===== src/rtl/hr_pkg.sv =====
// hr_pkg -- shared definitions for the heart-rate LUT display controller.
//
// Contents:
//   hr_state_t            sequencer state encoding
//   HR_*_DEF              default LUT base, display IO addresses and highest index
//   HR_LUT_ENTRY_BYTES    bytes per LUT entry (low BCD byte, then high BCD byte)
//   hr_entry_addr()       8-bit (modulo 256) address of one byte of a LUT entry
package hr_pkg;

   typedef enum logic [2:0] {
      IDLE  = 3'd0,
      RD_LO = 3'd1,
      RD_HI = 3'd2,
      WR_LO = 3'd3,
      WR_HI = 3'd4,
      DONE  = 3'd5
   } hr_state_t;

   localparam logic [7:0] HR_LUT_BASE_DEF     = 8'd0;
   localparam logic [7:0] HR_DISP_LO_ADDR_DEF = 8'd252;
   localparam logic [7:0] HR_DISP_HI_ADDR_DEF = 8'd253;
   localparam int         HR_MAX_INDEX_DEF    = 29;
   localparam int         HR_LUT_ENTRY_BYTES  = 2;

   // Byte address of entry idx; hi_sel picks the second byte of the entry.
   // All terms are 8 bits wide so the sum wraps modulo 256.
   function automatic logic [7:0] hr_entry_addr(input logic [7:0] base,
                                                input logic [4:0] idx,
                                                input logic       hi_sel);
      logic [7:0] offset;
      offset = 8'(idx) * 8'(HR_LUT_ENTRY_BYTES);
      return base + offset + {7'd0, hi_sel};
   endfunction

endpackage


===== src/rtl/hr_port_mux.sv =====
// hr_port_mux -- arbitration of the single shared memory port.
//
// Ports:
//   seq_sel                     1 = sequencer owns the port, 0 = CPU owns it
//   cpu_req/addr/data/mw        CPU side request
//   cpu_q, cpu_stall            CPU side response
//   seq_addr/data/mw            sequencer side drive
//   mem_addr/data/mw, mem_q     shared memory port
//
// An undriven port (CPU owner without a request) parks at address/data 0
// with the write enable low.
module hr_port_mux (
   input  logic       seq_sel,
   input  logic       cpu_req,
   input  logic [7:0] cpu_addr,
   input  logic [7:0] cpu_data,
   input  logic       cpu_mw,
   output logic [7:0] cpu_q,
   output logic       cpu_stall,
   input  logic [7:0] seq_addr,
   input  logic [7:0] seq_data,
   input  logic       seq_mw,
   output logic [7:0] mem_addr,
   output logic [7:0] mem_data,
   output logic       mem_mw,
   input  logic [7:0] mem_q
);

   always_comb begin
      mem_addr  = 8'd0;
      mem_data  = 8'd0;
      mem_mw    = 1'b0;
      cpu_q     = 8'd0;
      cpu_stall = 1'b0;
      if (seq_sel) begin
         mem_addr  = seq_addr;
         mem_data  = seq_data;
         mem_mw    = seq_mw;
         cpu_stall = cpu_req;
      end else begin
         cpu_q = mem_q;
         if (cpu_req) begin
            mem_addr = cpu_addr;
            mem_data = cpu_data;
            mem_mw   = cpu_mw;
         end
      end
   end

endmodule


===== src/rtl/hr_lut_ctrl.sv =====
// hr_lut_ctrl -- reads a 2-byte BCD entry from a lookup table in shared
// memory and writes it to the two display IO addresses.
//
// Ports:
//   CLK, RESET          clock; synchronous active-high reset
//   cpu_req/addr/data/mw, cpu_q, cpu_stall   CPU access to the shared port
//   hr_start, hr_index  start a display of LUT entry hr_index
//   hr_busy             sequencer owns the memory port
//   hr_done             one-cycle pulse after both display bytes are written
//   hr_err              one-cycle pulse when an index is rejected
//   mem_addr/data/mw, mem_q   shared memory port (mem_q combinational)
//
// Build option: define HR_LUT_CLAMP_EN to clamp out-of-range indices to
// MAX_INDEX instead of rejecting them (hr_err is then constant 0).
module hr_lut_ctrl
   import hr_pkg::*;
#(
   parameter logic [7:0] LUT_BASE     = HR_LUT_BASE_DEF,
   parameter int         MAX_INDEX    = HR_MAX_INDEX_DEF,
   parameter logic [7:0] DISP_LO_ADDR = HR_DISP_LO_ADDR_DEF,
   parameter logic [7:0] DISP_HI_ADDR = HR_DISP_HI_ADDR_DEF
) (
   input  logic       CLK,
   input  logic       RESET,
   input  logic       cpu_req,
   input  logic [7:0] cpu_addr,
   input  logic [7:0] cpu_data,
   input  logic       cpu_mw,
   output logic [7:0] cpu_q,
   output logic       cpu_stall,
   input  logic       hr_start,
   input  logic [4:0] hr_index,
   output logic       hr_busy,
   output logic       hr_done,
   output logic       hr_err,
   output logic [7:0] mem_addr,
   output logic [7:0] mem_data,
   output logic       mem_mw,
   input  logic [7:0] mem_q
);

   hr_state_t  state_q, state_d;
   logic [4:0] idx_q;
   logic [7:0] lo_byte_q;
   logic [7:0] hi_byte_q;

   logic       idle;
   logic       idx_over;
   logic       start_acc;
   logic [4:0] idx_load;

   logic [7:0] seq_addr;
   logic [7:0] seq_data;
   logic       seq_mw;

   assign idle     = (state_q == IDLE);
   assign idx_over = (int'(hr_index) > MAX_INDEX);

`ifdef HR_LUT_CLAMP_EN
   // Out-of-range requests run against the last valid entry.
   assign start_acc = idle & hr_start;
   assign idx_load  = idx_over ? 5'(MAX_INDEX) : hr_index;
   assign hr_err    = 1'b0;
`else
   logic err_q;

   // A rejected request leaves the FSM idle and reports one cycle later.
   assign start_acc = idle & hr_start & ~idx_over;
   assign idx_load  = hr_index;
   assign hr_err    = err_q;

   always_ff @(posedge CLK) begin
      if (RESET) begin
         err_q <= 1'b0;
      end else begin
         err_q <= idle & hr_start & idx_over;
      end
   end
`endif

   always_ff @(posedge CLK) begin
      if (RESET) begin
         state_q   <= IDLE;
         idx_q     <= 5'd0;
         lo_byte_q <= 8'd0;
         hi_byte_q <= 8'd0;
      end else begin
         state_q <= state_d;
         // The index is frozen at start; later hr_index changes are ignored.
         if (start_acc) begin
            idx_q <= idx_load;
         end
         if (state_q == RD_LO) begin
            lo_byte_q <= mem_q;
         end
         if (state_q == RD_HI) begin
            hi_byte_q <= mem_q;
         end
      end
   end

   always_comb begin
      state_d  = state_q;
      seq_addr = 8'd0;
      seq_data = 8'd0;
      seq_mw   = 1'b0;
      unique case (state_q)
         IDLE: begin
            if (start_acc) begin
               state_d = RD_LO;
            end
         end
         RD_LO: begin
            seq_addr = hr_entry_addr(LUT_BASE, idx_q, 1'b0);
            state_d  = RD_HI;
         end
         RD_HI: begin
            seq_addr = hr_entry_addr(LUT_BASE, idx_q, 1'b1);
            state_d  = WR_LO;
         end
         WR_LO: begin
            seq_addr = DISP_LO_ADDR;
            seq_data = lo_byte_q;
            seq_mw   = 1'b1;
            state_d  = WR_HI;
         end
         WR_HI: begin
            seq_addr = DISP_HI_ADDR;
            seq_data = hi_byte_q;
            seq_mw   = 1'b1;
            state_d  = DONE;
         end
         DONE: begin
            state_d = IDLE;
         end
         default: begin
            state_d = IDLE;
         end
      endcase
   end

   // The CPU keeps the port in IDLE (including the start cycle) and DONE.
   assign hr_busy = (state_q == RD_LO) || (state_q == RD_HI) ||
                    (state_q == WR_LO) || (state_q == WR_HI);
   assign hr_done = (state_q == DONE);

   hr_port_mux u_port_mux (
      .seq_sel   (hr_busy),
      .cpu_req   (cpu_req),
      .cpu_addr  (cpu_addr),
      .cpu_data  (cpu_data),
      .cpu_mw    (cpu_mw),
      .cpu_q     (cpu_q),
      .cpu_stall (cpu_stall),
      .seq_addr  (seq_addr),
      .seq_data  (seq_data),
      .seq_mw    (seq_mw),
      .mem_addr  (mem_addr),
      .mem_data  (mem_data),
      .mem_mw    (mem_mw),
      .mem_q     (mem_q)
   );

endmodule


===== config.mk =====
export PLATFORM = ihp-sg13g2
export DESIGN_NAME = hr_lut_ctrl
export DESIGN_NICKNAME = d
export VERILOG_FILES = /design/src/rtl/hr_pkg.sv /design/src/rtl/hr_port_mux.sv /design/src/rtl/hr_lut_ctrl.sv
export SDC_FILE = /design/constraint.sdc
export NUM_CORES = 1
export LEC_CHECK = 0
export BUFFER_PORTS_ARGS = -buffer_cell sg13g2_buf_2
export CAP_MARGIN = 20
export CORE_MARGIN = 20
export CORE_UTILIZATION = 35
export DETAILED_ROUTE_END_ITERATION = 7
export SYNTH_ARGS = -nofsm -noshare
export SYNTH_HDL_FRONTEND = slang
export SYNTH_SLANG_ARGS = --single-unit

===== constraint.sdc =====
create_clock -name CLK -period 1.1 [get_ports CLK]
set_input_delay 0.22 -clock CLK [delete_from_list [all_inputs] [get_ports CLK]]
set_output_delay 0.22 -clock CLK [all_outputs]
set_load 0.005 [all_outputs]

# Yosys cells after proc, flatten, opt, wreduce, memory -nomap -nowiden
# Index checks and enable logic that the tools add are counted.
# totals
wordCells,35
output_inout_bits,29
input_bits,34
regBits,25
# op_classes
mux,13
addsub,1
magnitude_cmp,1
bitwise,4
n_eq_ne,6
reduce_logical,5
# ops
cell,n
$mux W8,5
$pmux W8 S4,1
$pmux W8 S2,1
$pmux W3 S5,1
$add A6 B1 Y7 const B,1
$eq A3 B2 Y1 const B,2
$eq A3 B3 Y1 const B,2
$gt A5 B5 Y1 const B,1
$mux W1,4
$and A1 B1 Y1,3
$eq A3 B1 Y1 const B,1
$logic_not A3 Y1,1
$logic_or A1 B1 Y1,3
$mux W3,1
$ne A2 B1 Y1 const B,1
$reduce_or A2 Y1,1
$not A1 Y1,1

# Logic depth before layout (Yosys ltp)
# Gate-level depths: netlist (run 1).
# logic_depth
ltp_word,5
mapped_depth,6

# Hierarchy
# Synthesis (run 1) repeated with hierarchy kept, for this count alone.
# hier_totals
hier_cells,233
hier_area_um2,3050.0
# by_module_without_submodules
mod,area_each_um2,instances,seq_area_each_um2,cells_per_inst
hr_lut_ctrl,2476.7,1,1224.7,167
hr_port_mux,573.4,1,0.0,66

# Least setup slack after synthesis (run 1)
# OpenSTA, ideal clock, no wires.
# synth_path
kind,register to output
start,reg state_q[0]
end,out mem_addr[0]
t_arrival_ns,0.989
path_slack_ns,-0.109
t_required_ns,0.880
stages_incl_launch_ff,6
path_cell_list,dfrbpq_1 -> buf_16 -> nor2_2 -> xnor2_1 -> nand2_2 -> o21ai_1
# synth_between
elab_chain_len,5
word_cells_on_any_way,9
cone_classes,eq/ne: 4; mux: 2; reduce/logical: 3
# synth_rtl
element,line,source
from (decl),hr_lut_ctrl.sv:42,"hr_state_t state_q, state_d;"
from (signal assigned),hr_lut_ctrl.sv:88,state_q <= state_d;
"parallel branches: the longest is 4 deep, another holds $pmux W8 S4",n/a,
$mux W8 *,hr_port_mux.sv:35,if (seq_sel) begin
to (decl),hr_lut_ctrl.sv:36,"output logic [7:0] mem_addr,"
# Every way passes the cells marked *.

# Worst setup path after layout (run 1)
# layout_path
start,reg state_q[1]
end,out mem_data[4]
# layout_between
elab_chain_len,5
word_cells_on_any_way,9
cone_classes,eq/ne: 4; mux: 2; reduce/logical: 3
# layout_rtl
element,line,source
$eq A3 B1 Y1 / $eq A3 B2 Y1 (equally long branches),hr_lut_ctrl.sv:143,assign hr_busy = (state_q == RD_LO) || (state_q == RD_HI) ||
$logic_or A1 B1 Y1 (2 in series),hr_lut_ctrl.sv:143,
$logic_or A1 B1 Y1,hr_lut_ctrl.sv:144,(state_q == WR_LO) || (state_q == WR_HI);
$mux W8 *,hr_port_mux.sv:35,
to (decl),hr_lut_ctrl.sv:37,"output logic [7:0] mem_data,"
# Mark *: on every way between the ends. The rest lies on a longest branch, timed or not.

==> impl_metrics.tcl, run 1 <==
set metrics [dict create \
    fillers 452 \
    crit_start "state_q[1]" \
    p_sw_mw 0.891 \
    die_y_um 129 \
    dr.pass1.iters 4 \
    synth_area_um2 2760 \
    via_per_inst 4.94 \
    worst_setup_path_start_kind "flip-flop" \
    synth_area_leader_cell "dfrbpq_1" \
    drive_gt1_share_pct 29.3 \
    grt_max_degree 9 \
    hold_ws_ns 0.205 \
    cts_tree "done" \
    dpl_cell_area_um2 3550 \
    drt-total-wl_um 6440 \
    cts.sinks 25 \
    final_nets 347 \
    gr-total-overflow 0 \
    cap_violations 0 \
    combPwrFrac_pct 39.1 \
    gp_congestion 0.521 \
    reg2reg_to "state_q[0]" \
    tapCellCount 0 \
    rsz0062_at_grt "yes" \
    fp.dieW_um 129 \
    first_iter_violations 115 \
    syn_avg_cell_area_um2 13.8 \
    min_period_ns 1.22 \
    ys_warn_count 1 \
    status "finished with violations" \
    routedWlPerCell_um 20.5 \
    diodes 0 \
    worstPathArrival_ns 1.00 \
    worst_slack_ns -0.117 \
    drt_drc_violations_left 0 \
    final_common_cell "buf_2" \
    r2r_cells 6 \
    vdd.ir_drop.worst_v 0.00474 \
    htreeDepth 2 \
    synth_area_leaders "dfrbpq_1 44%, nand2_1 10%, o21ai_1 7.9%, and2_1 6.6%, a21oi_1 6.2%" \
    layout_common_cells "72 x buf_2, 39 x nand2_1, 25 x tiehi" \
    initial_core_util_pct 37.6 \
    netSwitchingFraction_pct 28.7 \
    setup_viol 27 \
    drv_fanout 0 \
    p_leak_nw 240 \
    p_per_area_nw_per_um2 825 \
    yosysUniqueCellTypes 25 \
    hp-class "input port to flip-flop" \
    vias 1551 \
    required_ns 0.88 \
    endpoint_kind "output pin" \
    clockBufferDepth 2 \
    row_count 22 \
    postRouteAntennaNets 0 \
    antenna_found_initial 0 \
    hold_buffers 0 \
    fmax_ghz 0.822 \
    seqPwrFrac_pct 48.8 \
    clock_latency_ns 0.19 \
    finalCritPeriodShare_pct 111 \
    synth_top_area_share_pct 44.4 \
    design.core.area_um2 7340 \
    synthCells 200 \
    ys_ff_latch 25 \
    cp_max_fo 6 \
    worstMarginPinSlew_ns 0.255 \
    timing.rr.start "state_q[1]" \
    cp-endpoint "mem_data[4]" \
    clk_pin_slew_ns 0.05 \
    relSlewSlack_pct 89.8 \
    rrSetupSlack_ns 0.01 \
    fp.dieArea_um2 16600 \
    drv_slew 0 \
    clockPowerShare_pct 12.1 \
    violations "negative setup slack" \
    synth.yosys.seq_area_share_pct 44.4 \
    port_buffers 62 \
    cts_made_buffers 5 \
    hold_viol 0 \
    grt_pass1_vias 1616 \
    io_pins 63 \
    crit_type "flip-flop to output pin" \
    dp_hpwl_um 5210 \
    grt_pass1_wl_um 9830 \
    clockRootBuffer "buf_4" \
    final_area_um2 3760 \
    grt_usage_pct 5.37 \
    finClkSkew_ns 0.00418 \
    area_growth_pct 36.1 \
    intPower_mw 2.21 \
]
logic make-up (layout without fill, tap and decap cells):
group	count (synthesis)	count (layout)	synth area share [%]
compound gates	57	57	20.4
xor+xnor	2	2	1.05
buf+inv	33	123	9.27
flops	25	25	44.4
mux	1	1	0.658
other cells	1	25	0.263
simple gates	81	81	24.0
Yosys cell counts (all sizes together):
| library cell | count |
|---|---|
| mux2 | 1 |
| a21o | 1 |
| o21ai | 24 |
| or2 | 1 |
| inv | 22 |
| a221oi | 5 |
| nor4 | 1 |
| nand2 | 40 |
| dfrbpq | 25 |
| xnor2 | 2 |
| nor2b | 2 |
| nand4 | 2 |
| and3 | 1 |
| a21oi | 19 |
| nor2 | 9 |
| and2 | 20 |
| nor3 | 5 |
| tiehi | 1 |
| a22oi | 8 |
| buf | 11 |
metrics by stage:
step	utilization (%)	worst slack, ns	TNS, ns	std cells	total power, mW
6_report	51.1	-0.117	-2.34	314	3.10
5_1_grt	51.1	-0.227	-4.94	314	3.30
4_1_cts	50.9	-0.134	-2.59	313	3.11
3_5_place_dp	48.4	-0.00612	-0.0151	301	2.67
3_3_place_gp	48.4	-0.00916	-0.0117	301	2.66
2_1_floorplan	-	-0.0960	-0.915	224	2.19
state kept, by name, summed over array words and instances (netlist names):
| signal | flops |
|---|---|
| hi_byte_q | 8 |
| hr_err | 1 |
| idx_q | 5 |
| lo_byte_q | 8 |
| state_q | 3 |
worst min path at each step:
stage	start	to	slack [ns]	depth (start not counted)
final	hr_index[3]	idx_q[3]	0.21	3
after global routing	hr_index[2]	idx_q[2]	0.19	3
after CTS	hr_index[2]	idx_q[2]	0.20	3
after detailed placement	lo_byte_q[7]	lo_byte_q[7]	0.29	2
after global placement	hi_byte_q[3]	hi_byte_q[3]	0.29	2
after floorplan	hi_byte_q[0]	hi_byte_q[0]	0.28	2
final cells by class:
cell class | instances | area, um^2 | area share [%]
Tie cell | 25 | 181 | 4.83
Sequential cell | 25 | 1230 | 32.8
Timing Repair Buffer | 93 | 846 | 22.5
Inverter | 22 | 123 | 3.29
Clock buffer | 5 | 72.6 | 1.93
Multi-Input combinational cell | 141 | 1290 | 34.3
Clock inverter | 3 | 16.3 | 0.435
repair_timing:
item / in CTS / in global routing
setup buffers: 4 / 3
pin swaps: 3 / 1
gates resized for setup: 20 / 3
endpoints found under the setup margin: 29 / 30
power by group through the flow:
stage          combinational, mW  clock, mW  sequential, mW
2_1_floorplan              0.685          0            1.51
3_3_place_gp                1.14          0            1.52
3_5_place_dp                1.14          0            1.53
4_1_cts                     1.22      0.388            1.51
5_1_grt                     1.36      0.419            1.52
6_report                    1.21      0.375            1.51
layer usage:
metal	track usage (%)	up-vias	wire, um
Metal3	8.35	23	2760
Metal5	0	-	0
Metal2	13.8	642	3560
Metal1	-	886	-
Metal4	0	0	118
critical path: stages (launching register included):
cell and delay, ns:
dfrbpq_2 0.21, nor2_2 0.07, xnor2_1 0.14, nand2_2 0.08
buf_4 0.10, o21ai_1 0.09, buf_2 0.10
(Power assumes the default switching activity.)
==> run 2: changes to the inputs <==
--- a/config.mk
+++ b/config.mk
@@ -8,8 +8,9 @@
 export BUFFER_PORTS_ARGS = -buffer_cell sg13g2_buf_2
 export CAP_MARGIN = 20
 export CORE_MARGIN = 20
-export CORE_UTILIZATION = 35
+export CORE_UTILIZATION = 46
 export DETAILED_ROUTE_END_ITERATION = 7
+export PLACE_DENSITY = 0.78
 export SYNTH_ARGS = -nofsm -noshare
 export SYNTH_HDL_FRONTEND = slang
 export SYNTH_SLANG_ARGS = --single-unit
==> constraint.sdc (replaced) <==
create_clock -name CLK -period 1 [get_ports CLK]
set_input_delay 0.2 -clock CLK [delete_from_list [all_inputs] [get_ports CLK]]
set_output_delay 0.2 -clock CLK [all_outputs]
set_load 0.005 [all_outputs]
==> impl_metrics.tcl, run 2 (synthesis results as in run 1) <==
set metrics [dict create \
    vias 1739 \
    dp_hpwl_um 5580 \
    hold_ws_ns 0.183 \
    postRouteAntennaNets 0 \
    clockBufferDepth 2 \
    gp_congestion 0.547 \
    hp-class "input port to flip-flop" \
    io_pins 63 \
    cts.sinks 25 \
    dp_cells 309 \
    cp_max_fo 4 \
    die_y_um 117 \
    rsz0062_at_grt "yes" \
    p_leak_nw 122 \
    utilization_pct 71.2 \
    diodes 0 \
    antenna_found_initial 0 \
    worstPathArrival_ns 1.03 \
    fp.dieW_um 117 \
    drive_gt1_share_pct 33.3 \
    layout_common_cells "74 x buf_2, 37 x nand2_1, 25 x tiehi" \
    cts_made_buffers 5 \
    fmax_ghz 0.814 \
    area_growth_pct 43.3 \
    design.core.area_um2 5550 \
    required_ns 0.80 \
    hold_buffers 0 \
    tapCellCount 0 \
    setup_tns_ns -5.55 \
    drv_slew 0 \
    drt_drc_violations_left 0 \
    grt_max_degree 9 \
    first_iter_violations 101 \
    grt_pass1_wl_um 10700 \
    cts_tree "done" \
    fp.dieArea_um2 13800 \
    htreeDepth 2 \
    grt_usage_pct 6.95 \
    port_buffers 62 \
    finalCritPeriodShare_pct 123 \
    via_per_inst 5.37 \
    drv_fanout 0 \
    clockRootBuffer "buf_4" \
    min_period_ns 1.23 \
    initial_core_util_pct 49.7 \
    p_per_area_nw_per_um2 933 \
    final_nets 357 \
    stdcell_count 324 \
    row_count 19 \
    total_power_mw 3.69 \
    vdd.ir_drop.worst_v 0.0106 \
    worstMarginPinSlew_ns 0.167 \
    routedWlPerCell_um 21.8 \
    dr.pass1.iters 4 \
    hold_viol 0 \
    worst_slack_ns -0.229 \
    final_common_cell "buf_2" \
    status "finished with violations" \
    grt_pass1_vias 1704 \
    setup_viol 32 \
    gr-total-overflow 0 \
    endpoint_kind "output pin" \
    crit_type "flip-flop to output pin" \
    drt-total-wl_um 7070 \
    finClkSkew_ns 0.00120 \
    clk_pin_slew_ns 0.05 \
    worst_setup_path_start_kind "flip-flop" \
    violations "negative setup slack" \
    relSlewSlack_pct 93.3 \
    clock_latency_ns 0.20 \
    reg.largest.list "hi_byte_q (8), lo_byte_q (8), idx_q (5)" \
    cap_violations 0 \
]
## run 2: cell types whose count changed in the layout (fill, tap and decap cells not counted), moves of 2 or more
| cell | change |
|---|---|
| nand2_2 | +2 |
| buf_2 | +2 |
| nor3_2 | +2 |
| nand2_1 | -2 |
| nor3_1 | -2 |
| buf_8 | +3 |
| buf_4 | +4 |
| a21oi_2 | +3 |
| a21oi_1 | -3 |
## run 2: per-layer routing
layer   GRT usage, %  up-vias  routed length (um)
Metal2          17.8      777                3800
Metal3          10.8       55                3020
Metal4             0        0                 247
Metal1             -      907                   -
Metal5             0        -                   0
## run 2: final cells by class
class,count,area [um^2]
Fill cell,288,1600
Sequential cell,25,1230
Clock inverter,3,16.3
Multi-Input combinational cell,141,1330
Timing Repair Buffer,103,1000
Inverter,22,122
Clock buffer,5,72.6
Tie cell,25,181
## run 2: path summary, 6_finish.rpt
path                startpoint           end  slack, ns  cells after the start
setup / recovery    state_q[1]   mem_data[4]      -0.23                      7
hold / removal           RESET      idx_q[0]       0.18                      2
setup reg to reg    state_q[0]    state_q[0]      -0.10                      8
hold reg to reg   lo_byte_q[0]  lo_byte_q[0]       0.31                      2
## run 2: repair_timing
action | in CTS | in global routing
gates cloned | 0 | 0
setup endpoints to repair | 31 | 46
pin swaps | 2 | 3
setup buffers | 2 | 5
gates resized for setup | 9 | 23
hold endpoints to repair | 0 | 0
## run 2: worst max-delay path: stages (launching register included)
cell and delay [ns]:
dfrbpq_2 0.20, buf_1 0.09, or2_1 0.13, nor2_2 0.08, buf_1 0.11, a22oi_1 0.07
o21ai_1 0.05, buf_2 0.09
## run 2: power by group
group	switching (mW)	internal (mW)	total, mW
combinational	0.772	0.829	1.60
clock	0.226	0.194	0.420
sequential	0.0720	1.60	1.67
## run 2: through the flow
stage / worst slack, ns / cell area, um^2
5_1_grt: -0.319 / 3950
6_report: -0.229 / 3950
3_5_place_dp: -0.0173 / 3670
3_3_place_gp: -0.0115 / 3670
4_1_cts: -0.191 / 3820
2_1_floorplan: -0.173 / 2940
==> run 3: changes to the inputs <==
--- a/config.mk
+++ b/config.mk
@@ -7,10 +7,12 @@
 export LEC_CHECK = 0
 export BUFFER_PORTS_ARGS = -buffer_cell sg13g2_buf_2
 export CAP_MARGIN = 20
+export CELL_PAD_IN_SITES_DETAIL_PLACEMENT = 1
+export CELL_PAD_IN_SITES_GLOBAL_PLACEMENT = 1
 export CORE_MARGIN = 20
-export CORE_UTILIZATION = 46
+export CORE_UTILIZATION = 34
 export DETAILED_ROUTE_END_ITERATION = 7
-export PLACE_DENSITY = 0.78
+export PLACE_DENSITY_LB_ADDON = 0.1
 export SYNTH_ARGS = -nofsm -noshare
 export SYNTH_HDL_FRONTEND = slang
 export SYNTH_SLANG_ARGS = --single-unit
==> impl_metrics.tcl, run 3 (synthesis results as in run 1) <==
set metrics [dict create \
    status "finished with violations" \
    violations "negative setup slack" \
    vias 1700 \
    endpoint_kind "output pin" \
    htreeDepth 2 \
    row_count 23 \
    register_area_um2 1230 \
    tapCellCount 0 \
    min_period_ns 1.21 \
    finalCritPeriodShare_pct 121 \
    cts.sinks 25 \
    fillers 592 \
    initial_core_util_pct 35.4 \
    p_per_area_nw_per_um2 936 \
    grt_usage_pct 6.15 \
    clk_pin_slew_ns 0.05 \
    fmax_ghz 0.829 \
    rsz0062_at_grt "yes" \
    cts_made_buffers 5 \
    required_ns 0.80 \
    clockBufferDepth 2 \
    multi_input_area_um2 1330 \
    cap_violations 0 \
    hold_buffers 0 \
    gr-total-overflow 0 \
    timing.rr.start "state_q[1]" \
    drv_slew 0 \
    worstPathArrival_ns 1.01 \
    gp_congestion 0.543 \
    worst_slack_ns -0.206 \
    worstMarginPinSlew_ns 0.157 \
    via_per_inst 5.15 \
    reg.largest.list "hi_byte_q (8), lo_byte_q (8), idx_q (5)" \
    total_power_mw 3.83 \
    port_buffers 62 \
    p_leak_nw 221 \
    p_sw_mw 1.11 \
    crit_start "state_q[1]" \
    grt_pass1_vias 1849 \
    final_common_cell "buf_2" \
    grt_max_degree 9 \
    die_y_um 130 \
    area_growth_pct 48.4 \
    hold_viol 0 \
    grt_pass1_wl_um 11900 \
    diodes 0 \
    clock_latency_ns 0.19 \
    clockRootBuffer "buf_4" \
    fp.dieArea_um2 16900 \
    relSlewSlack_pct 93.8 \
    cp_max_fo 5 \
    intPower_mw 2.72 \
    postRouteAntennaNets 0 \
    crit_type "flip-flop to output pin" \
    fp.dieW_um 130 \
    netSwitchingFraction_pct 29.0 \
    finClkSkew_ns 0.00895 \
    final_nets 363 \
    io_pins 63 \
    cts_tree "done" \
    worst_setup_path_start_kind "flip-flop" \
    setup_viol 29 \
    layout_common_cells "76 x buf_2, 36 x nand2_1, 25 x tiehi" \
    pre_cts_ws_ns -0.0404 \
    vdd.ir_drop.worst_v 0.0134 \
    clockPowerShare_pct 10.9 \
    drt_drc_violations_left 0 \
    min-delay-start "RESET" \
    seqPwrFrac_pct 43.6 \
    first_iter_violations 38 \
    dp_hpwl_um 6100 \
    design.core.area_um2 7800 \
    dr.pass1.iters 4 \
    drive_gt1_share_pct 35.5 \
    drt-total-wl_um 7640 \
    routedWlPerCell_um 23.1 \
    combPwrFrac_pct 45.5 \
    antenna_found_initial 0 \
    drv_fanout 0 \
    hp-class "input port to flip-flop" \
]
==> run 3: layout make-up <==
class,count,share of cell area [%]
clock inverter,3,0.399
timing repair buffer,109,27.5
tie,25,4.43
clock buffer,5,1.77
multi-input combinational,141,32.6
sequential,25,30.0
inverter,22,3.32
==> run 3: final timing paths <==
check	endpoint	slack, ns	cells after the start
worst max-delay path	cpu_q[1]	-0.21	6
worst min-delay path	idx_q[1]	0.16	2
worst max register to register	state_q[1]	-0.19	10
worst min register to register	lo_byte_q[6]	0.30	2
==> run 3: per-layer routing <==
metal   GRT usage (%)  vias up  wire length [um]
Metal5              0        -                 0
Metal4              0        0                29
Metal3           9.66        6              3360
Metal2           15.8      773              4250
Metal1              -      921                 -
==> run 3: stage by stage <==
stage | cell area [um^2] | hold slack (ns) | setup TNS, ns | instances | utilization (%)
after global routing | 4100 | 0.166 | -7.14 | 330 | 52.5
after global placement | 3700 | 0.285 | -0.0308 | 310 | 47.5
final | 4100 | 0.164 | -5.11 | 330 | 52.5
after detailed placement | 3700 | 0.292 | -0.365 | 310 | 47.5
after CTS | 3940 | 0.160 | -4.70 | 327 | 50.5
after floorplan | 2940 | 0.278 | -1.79 | 224 | -
==> run 3: power by group through the flow <==
stage | logic [mW] | clock network [mW] | registers (mW)
finish | 1.75 | 0.417 | 1.67
global route | 1.94 | 0.464 | 1.68
CTS | 1.63 | 0.431 | 1.67
detailed placement | 1.48 | 0 | 1.69
global placement | 1.46 | 0 | 1.68
floorplan | 0.749 | 0 | 1.66
==> run 3: what timing repair did <==
action,CTS,global route
setup buffers,9,4
gates resized for setup,18,21
endpoints found under the setup margin,36,48
pin swaps,9,6
==> run 3: worst max-delay path, cell delays in order, from the launching register on <==
cell	delay (ns)
dfrbpq_2	0.22
nor2_2	0.08
xnor2_1	0.12
buf_2	0.15
buf_8	0.09
and2_1	0.08
buf_2	0.07
